--- config.mk ---
export PLATFORM = asap7
export DESIGN_NAME = wb_result_select_pipe
export DESIGN_NICKNAME = d
export VERILOG_FILES = /design/src/rtl/wb_result_select_pipe.sv
export SDC_FILE = /design/constraint.sdc
export NUM_CORES = 1
export LEC_CHECK = 0
export CAP_MARGIN = 20
export CORE_UTILIZATION = 60
export CORNER = TC
export DETAILED_ROUTE_END_ITERATION = 10
export DONT_BUFFER_PORTS = 1
export HOLD_SLACK_MARGIN = 5.0
export PLACE_DENSITY = 0.78
export SYNTH_ARGS = -nofsm -noshare
export SYNTH_HDL_FRONTEND = slang
export SYNTH_SLANG_ARGS = --single-unit
--- constraint.sdc ---
# times in ps, capacitances in fF
create_clock -name clk -period 400 [get_ports clk]
set_clock_uncertainty 10 [all_clocks]
set_input_delay 40 -clock clk [delete_from_list [all_inputs] [get_ports clk]]
set_output_delay 40 -clock clk [all_outputs]
set_load 2 [all_outputs]
--- src/rtl/wb_result_select_pipe.sv ---
// Writeback result selector: picks one of NUM_IN candidates, formats load data,
// and holds results in an output register backed by a one-entry skid buffer.
module wb_result_select_pipe #(
    parameter int XLEN   = 32,
    parameter int NUM_IN = 8,
    parameter int SEL_W  = $clog2(NUM_IN),
    parameter int LD_IDX = 1
) (
    input  logic                   clk,
    input  logic                   rst_n,
    input  logic                   flush,
    input  logic                   in_valid,
    output logic                   in_ready,
    input  logic [NUM_IN*XLEN-1:0] in_data,
    input  logic [SEL_W-1:0]       in_sel,
    input  logic [4:0]             in_rd,
    input  logic [2:0]             in_ld_fmt,
    input  logic [1:0]             in_addr_lo,
    output logic                   out_valid,
    input  logic                   out_ready,
    output logic [XLEN-1:0]        out_result,
    output logic [4:0]             out_rd,
    output logic                   out_misalign
);

    localparam logic [2:0] F_LB  = 3'b000;
    localparam logic [2:0] F_LH  = 3'b001;
    localparam logic [2:0] F_LW  = 3'b010;
    localparam logic [2:0] F_LBU = 3'b100;
    localparam logic [2:0] F_LHU = 3'b101;

    typedef enum logic [1:0] {EMPTY, ONE, FULL} state_t;

    function automatic logic [XLEN-1:0] fmt_load(input logic [XLEN-1:0] cand,
                                                 input logic [2:0]      fmt,
                                                 input logic [1:0]      lo);
        logic [XLEN-1:0]    sh;
        logic signed [7:0]  b_s;
        logic signed [15:0] h_s;
        sh  = cand >> {lo, 3'b000};
        b_s = signed'(sh[7:0]);
        h_s = signed'(sh[15:0]);
        case (fmt)
            F_LB:    fmt_load = XLEN'(b_s);
            F_LBU:   fmt_load = {{(XLEN-8){1'b0}}, sh[7:0]};
            F_LH:    fmt_load = XLEN'(h_s);
            F_LHU:   fmt_load = {{(XLEN-16){1'b0}}, sh[15:0]};
            F_LW:    fmt_load = sh;
            default: fmt_load = cand;
        endcase
    endfunction

    function automatic logic is_misaligned(input logic [2:0] fmt, input logic [1:0] lo);
        is_misaligned = ((fmt == F_LH || fmt == F_LHU) && lo == 2'd3) ||
                        (fmt == F_LW && lo != 2'd0);
    endfunction

    logic [XLEN-1:0] cand_p0;
    logic [XLEN-1:0] res_p0;
    logic            mis_p0;

    logic [XLEN-1:0] skid_result_p1;
    logic [4:0]      skid_rd_p1;
    logic            skid_mis_p1;

    state_t state, state_nxt;
    logic   accept, drain;
    logic   ld_oreg_in, ld_oreg_skid, ld_skid;

    // ---- stage p0: candidate select and load formatting (combinational)
    always_comb begin
        cand_p0 = '0;
        for (int k = 0; k < NUM_IN; k++) begin
            if (in_sel == SEL_W'(k)) cand_p0 = in_data[k*XLEN +: XLEN];
        end
        res_p0 = cand_p0;
        mis_p0 = 1'b0;
        if (in_sel == SEL_W'(LD_IDX)) begin
            res_p0 = fmt_load(cand_p0, in_ld_fmt, in_addr_lo);
            mis_p0 = is_misaligned(in_ld_fmt, in_addr_lo);
        end
        if (in_rd == 5'd0) begin
            res_p0 = '0;
            mis_p0 = 1'b0;
        end
    end

    assign out_valid = (state != EMPTY);
    assign accept    = in_valid & in_ready;
    assign drain     = out_valid & out_ready;

    always_comb begin
        state_nxt    = state;
        ld_oreg_in   = 1'b0;
        ld_oreg_skid = 1'b0;
        ld_skid      = 1'b0;
        if (flush) begin
            state_nxt = EMPTY;
        end else begin
            case (state)
                EMPTY: if (accept) begin
                    state_nxt  = ONE;
                    ld_oreg_in = 1'b1;
                end
                ONE: begin
                    if (accept && drain) begin
                        ld_oreg_in = 1'b1;
                    end else if (accept) begin
                        state_nxt = FULL;
                        ld_skid   = 1'b1;
                    end else if (drain) begin
                        state_nxt = EMPTY;
                    end
                end
                FULL: if (drain) begin
                    state_nxt    = ONE;
                    ld_oreg_skid = 1'b1;
                end
                default: state_nxt = EMPTY;
            endcase
        end
    end

    // ---- stage p1: output register and skid buffer
    always_ff @(posedge clk or negedge rst_n) begin
        if (!rst_n) begin
            state    <= EMPTY;
            in_ready <= 1'b1;
        end else begin
            state    <= state_nxt;
            in_ready <= (state_nxt != FULL);
        end
    end

    always_ff @(posedge clk or negedge rst_n) begin
        if (!rst_n) begin
            out_result     <= '0;
            out_rd         <= '0;
            out_misalign   <= 1'b0;
            skid_result_p1 <= '0;
            skid_rd_p1     <= '0;
            skid_mis_p1    <= 1'b0;
        end else begin
            if (ld_oreg_in) begin
                out_result   <= res_p0;
                out_rd       <= in_rd;
                out_misalign <= mis_p0;
            end else if (ld_oreg_skid) begin
                out_result   <= skid_result_p1;
                out_rd       <= skid_rd_p1;
                out_misalign <= skid_mis_p1;
            end
            if (ld_skid) begin
                skid_result_p1 <= res_p0;
                skid_rd_p1     <= in_rd;
                skid_mis_p1    <= mis_p0;
            end
        end
    end

endmodule
==> run metrics, run 1 <==
number of diodes added for antenna fixing=0; first-pass GRT wire length=4610 um; slowest CP cell=DFFASRHQNx1_ASAP7_75t_R; end point of the critical path=out_result[22]$_DFFE_PN0P_; Slew Viols, Final=0; slack of the critical path=around 50 ps; final wirelength=roughly 3100 um; number of rows created at floorplan=48; I/O Pins=approximately 310; leading area contributor after synthesis=DFFASRHQNx1_ASAP7_75t_R; data arrival time of the critical path=about 400 ps; Max VDD drop=~2.3 mV; actual transition at the worst max-transition pin=~120 ps; critical path's top delay family=simple AND/OR/NAND/NOR gates; via count of the first global-routing pass=8334; pin count of the biggest net entering global routing=79; min-delay src=flush; Die Area=~230 um2; maximum fanout count along the critical path=17; CTS H-Tree Depth=3; CTS root buf=BUFx4_ASAP7_75t_R; weighted congestion at the end of routability-driven global placement=about 0.65; unrepaired setup endpoints after global routing=no; average footprint of a synthesized cell=roughly 0.13 um2; netlist area before placement=106 um2; kind of capture point of the worst setup path=register; synth unique cells=40; Largest stage delay, worst path=84 ps; power density relative to cell area=7220 nW/um2; final net count=around 1200; vias per inst=between 9 and 10; clk sinks=79; reported max-cap violation count=0; post-synthesis async set-or-reset flop share=100%; post-detailed-placement cell area=about 110 um2; starting density of the core=around 62%; clock slew seen by the registers of the worst setup and hold paths=about 27 ps; horizontal die dimension=15.3 um; critical path class=register to register; result of the run=completed; synthesis-to-layout area growth=5.23%; hold violation total from the final report=0; total overflow reported by the global router=0; top post-synthesis cells by area=DFFASRHQNx1_ASAP7_75t_R, AO21x1_ASAP7_75t_R, AND2x2_ASAP7_75t_R; clock latency on the worst-skew pair=between 60 and 70 ps; Layout Cell Area excl Fill=112 um2; Final min period=about 350 ps; proportion of netlist area held by the largest area contributor=28.2%; # DRC=0; Post-synth top flop=DFFASRHQNx1_ASAP7_75t_R; CORE AREA=~170 um2; number of post-CTS setup repair buffers=0; Required @ worst endpoint=around 450 ps; HPWL after DPL=~2500 um; most common cell in the netlist=AO21x1_ASAP7_75t_R; Sequential Area=between 20 and 30 um2; accumulated negative setup slack=0 ps; type of origin of the critical path=register; headroom to the max-slew limit=61.2%; leak pwr=between 70 and 80 nW; buffers plus inverters on the worst setup path=1; Vert. Die Dim=15.3 um; Max Fclk=around 2900 MHz; Synthesis Warnings=1; Period Utilization, post-route=87.5%; clock tree from TritonCTS=done; CP Launch Point=state[1]$_DFF_PN0_; worst hold path class=input pin to register; leading cell types by count after synthesis=AO21x1_ASAP7_75t_R, AND2x2_ASAP7_75t_R, DFFASRHQNx1_ASAP7_75t_R; ordered list of cells on the worst path=AND4x1, OA21x2, OR2x2, BUFx6f, OAI22x1, AO21x1; R2R Path Start=state[1]$_DFF_PN0_; number of instances on the worst hold path=4; hold buffer count at cts=27; footprint of the multi-input gates=about 67 um2; Port Buf Inserts=0; R2R depth=6; share of cells above drive strength 1=31.2%; DR iter-0 viols=between 300 and 400; synthesis-stage register bit count=just under 80; remaining number of nets flagged by the antenna check after routing=0; end of the worst register-to-register path=out_result[22]$_DFFE_PN0P_; worst setup slack after placement=between 30 and 40 ps; worst hold slack across all endpoints=about 6.1 ps; reg-to-reg setup timing slack=around 50 ps; TritonCTS buffer count=9; count of fill cells added during filler insertion=912; vias after detailed routing=around 9300; logic depth of the worst setup path including buffers=6; Max clock buf depth=2; sequential element share of the synthesized area=28.2%; endpoints failing setup=0; cells after synthesis=827; GRT Overall Usage=between 10% and 20%; number of iterations in the first detailed-routing pass=5; final routed wire length divided by cell count=~3.2 um
per-layer routing:
| metal | GRT usage, % | vias to the layer above | part of all wire [%] | wire, um |
|---|---|---|---|---|
| M1 | - | 3167 | - | - |
| M2 | 32.7 | 4723 | 28 | 888 |
| M3 | 31.1 | 1168 | 46 | 1430 |
| M4 | 6.69 | 227 | 18 | 550 |
| M5 | 6.58 | 2 | 7.7 | 239 |
| M6 | 0 | 2 | 0 | 0 |
| M7 | 0.198 | - | 0.13 | 4 |
kinds of logic (layout without fill, tap and decap cells):
logic type	count (synthesis)	after routing	synth area share, %
AOI/OAI and AO/OA	375	375	42.7
xor gates and xnor gates	1	1	0.151
buffers and inverters	133	121	8.42
DFF	79	79	28.2
other	1	79	0.0413
and+or+nand+nor	238	238	20.4
metrics by stage:
stage | instances | util (%) | power (mW)
CTS | 989 | 65.1 | 0.803
detailed placement | 946 | 62.9 | 0.659
global placement | 946 | 62.9 | 0.653
floorplan | 905 | - | 0.636
global route | 989 | 65.1 | 0.830
finish | 989 | 65.1 | 0.805
power breakdown:
part	switching (mW)	total, mW	leakage (nW)	internal, mW
Combinational	0.154	0.322	59.6	0.168
Sequential	0.0532	0.346	13.5	0.293
Clock	0.0862	0.137	1.81	0.0509
Total	0.294	0.805	74.9	0.511
worst reg2reg max path: cells and delay by family, from the launching register on:
family,cells,stage delay [ps]
buf+inv,1,42
simple gates,2,110
compound gates,3,100
flops,1,84
state kept, by name, summed over array words and instances, names as in the netlist:
name,flops
out_result,32
skid_result_p1,32
out_rd,5
skid_rd_p1,5
state,2
in_ready,1
out_misalign,1
skid_mis_p1,1
layout make-up:
cell class / count / area share (%)
Multi-Input combinational cell: 614 / 60.1
Sequential cell: 79 / 26.8
Timing Repair Buffer: 46 / 3.65
Tie cell: 79 / 3.10
Tap cell: 96 / 2.51
Inverter: 59 / 2.37
Clock buffer: 10 / 0.889
Clock inverter: 6 / 0.497
layout by cell type, fill, tap and decap left out, drive strengths merged, types with 21 or more instances in the layout:
master     instances
OR3               34
TIEHI             79
INV               65
AND3              24
AO21             111
AO22              30
AND2              84
DFFASRHQN         79
OA21              57
AO32              36
BUF               56
OAI22             21
OA211             26
AO221             43
NOR2              53
how the worst min path moves through the flow:
| stage | to |
|---|---|
| finish | state[1]$_DFF_PN0_ |
| global route | state[1]$_DFF_PN0_ |
| CTS | state[1]$_DFF_PN0_ |
| detailed placement | out_rd[2]$_DFFE_PN0P_ |
| global placement | state[0]$_DFF_PN0_ |
| floorplan | in_ready$_DFF_PN1_ |
No activity file was read; power rests on OpenSTA's default activity.
==> inputs of run 2 (changes only) <==
- REMOVE_ABC_BUFFERS: default -> 1
- clock period: 400 -> 390 ps (I/O delays scaled with it)
==> run metrics, run 2 (synthesis gave the netlist of run 1 again) <==
number of diodes added for antenna fixing=0; Period Utilization, post-route=88.8%; unrepaired setup endpoints after global routing=no; first-pass GRT wire length=4650 um; vias after detailed routing=roughly 9200; starting density of the core=about three fifths; clk sinks=79; terminating pin of the worst hold path=state[1]$_DFF_PN0_; data arrival time of the critical path=382 ps; TritonCTS buffer count=9; CTS H-Tree Depth=3; headroom to the max-slew limit=41.8%; via count of the first global-routing pass=~8400; registers with the most flip-flops=out_result x32, skid_result_p1 x32; number of instances on the worst hold path=4; horizontal die dimension=around 15 um; proportion of total power due to net switching=roughly 34%; clock latency on the worst-skew pair=between 60 and 70 ps; actual transition at the worst max-transition pin=186 ps; final wirelength=roughly 3100 um; final net count=1163; min-delay src=flush; R2R Path Start=state[1]$_DFF_PN0_; power dissipated by switching net loads=~0.29 mW; remaining number of nets flagged by the antenna check after routing=0; Final min period=346 ps; placed insts=around 950; clock slew seen by the registers of the worst setup and hold paths=~24 ps; kind of capture point of the worst setup path=register; maximum fanout count along the critical path=between 40 and 50; number of iterations in the first detailed-routing pass=4; Flop pwr share=between 40% and 50%; Max Fclk=2890 MHz; weighted congestion at the end of routability-driven global placement=between 0.6 and 0.7; DR iter-0 viols=around 320; total overflow reported by the global router=0; Max VDD drop=about 2.8 mV; cell-internal power=around 0.56 mW; GRT Overall Usage=around 16%; worst hold path class=input pin to register; I/O Pins=314; hold violation total from the final report=0; Vert. Die Dim=15.3 um; Slew Viols, Final=0; final routed wire length divided by cell count=between 3 and 4 um; # DRC=0; R2R depth=6; end of the worst register-to-register path=out_result[30]$_DFFE_PN0P_; reg-to-reg setup timing slack=between 40 and 50 ps; slowest CP cell=DFFASRHQNx1_ASAP7_75t_R; CTS root buf=BUFx4_ASAP7_75t_R; post-layout power=around 0.85 mW; HPWL after DPL=approximately 2500 um; final standard cell count with taps included and fillers excluded=989; endpoints failing setup=0; type of origin of the critical path=register; share of total power in the clock network=between 15 and 20%; most frequent standard cell in the layout excluding fill and tap cells=AO21x1_ASAP7_75t_R; synthesis-to-layout area growth=5.60%; Required @ worst endpoint=426 ps; top library cells by usage in the layout, fill and taps aside=AO21x1_ASAP7_75t_R, AND2x2_ASAP7_75t_R, DFFASRHQNx1_ASAP7_75t_R, TIEHIx1_ASAP7_75t_R; Die Area=~230 um2; CORE AREA=roughly 170 um2; worst hold slack across all endpoints=8.15 ps; Max clock buf depth=2; Largest stage delay, worst path=roughly 85 ps; result of the run=completed; Port Buf Inserts=0; critical path class=register to register; share of power burned in combinational logic=around two fifths; share of cells above drive strength 1=31.2%; vias per inst=between 9 and 10; pin count of the biggest net entering global routing=79; reported max-cap violation count=0; number of rows created at floorplan=48; ordered list of cells on the worst path=AND4x1, OA21x2, BUFx3, NAND2x1, AOI21x1, AO221x1; power density relative to cell area=between 7000 and 8000 nW/um2; leak pwr=approximately 75 nW; clock tree from TritonCTS=done
==> run 2: cell types whose count changed in the layout (fill, tap and decap cells not counted), sizes merged <==
cell	delta
INV	-5
BUF	+5
==> run 2: what timing repair did <==
| item | in CTS | in global routing |
|---|---|---|
| hold buffers | 28 | 1 |
| setup buffers | 0 | 0 |
| hold endpoints to repair | 96 | 2 |
==> run 2: cell type report <==
type / instances / area [um2]
Fill cell: 929 / 59.5
Sequential cell: 79 / 29.9
Tap cell: 96 / 2.80
Clock buffer: 14 / 1.85
Inverter: 59 / 2.64
Clock inverter: 1 / 0.0875
Multi-Input combinational cell: 614 / 67.1
Timing Repair Buffer: 47 / 4.07
Tie cell: 79 / 3.46
==> run 2: per-stage QoR <==
step / TNS [ps] / util, % / cell area (um2) / setup slack [ps]
2_1_floorplan: -445 / - / 103 / -30.8
3_3_place_gp: 0 / 62.8 / 108 / 21.5
3_5_place_dp: 0 / 62.8 / 108 / 16.1
4_1_cts: 0 / 65.2 / 112 / 47.3
5_1_grt: 0 / 65.3 / 112 / 34.8
6_report: 0 / 65.3 / 112 / 43.7
==> run 2: power groups by stage <==
stage | clock network [mW] | logic [mW] | registers, mW
floorplan | 0 | 0.279 | 0.353
global placement | 0 | 0.309 | 0.359
detailed placement | 0 | 0.313 | 0.361
CTS | 0.168 | 0.327 | 0.355
global route | 0.175 | 0.345 | 0.360
finish | 0.168 | 0.328 | 0.355
==> run 2: routing by layer <==
layer  vias to the layer above  wire length, um  global-route usage, %
M1                        3167                -                      -
M7                           -                4                      0
M3                        1123             1410                   30.5
M5                           6              279                   7.72
M4                         263              569                   7.76
M6                           2                1                      0
M2                        4663              878                   32.7
==> run 2: worst max-delay path by stage <==
| stage | end | slack [ps] | startpoint |
|---|---|---|---|
| after floorplan | out_result[29]$_DFFE_PN0P_ | -31 | state[1]$_DFF_PN0_ |
| after global placement | skid_result_p1[12]$_DFFE_PN0P_ | 21 | in_sel[0] |
| after detailed placement | skid_result_p1[12]$_DFFE_PN0P_ | 16 | in_sel[0] |
| after CTS | out_rd[1]$_DFFE_PN0P_ | 47 | state[1]$_DFF_PN0_ |
| after global routing | out_result[28]$_DFFE_PN0P_ | 35 | state[1]$_DFF_PN0_ |
| final | out_result[30]$_DFFE_PN0P_ | 44 | state[1]$_DFF_PN0_ |
==> run 2: worst max-delay path, delay by kind of cell, from the launching register on <==
family	cells	cell delay, ps
compound gates	3	76
buf+inv	1	57
flops	1	85
simple gates	2	88
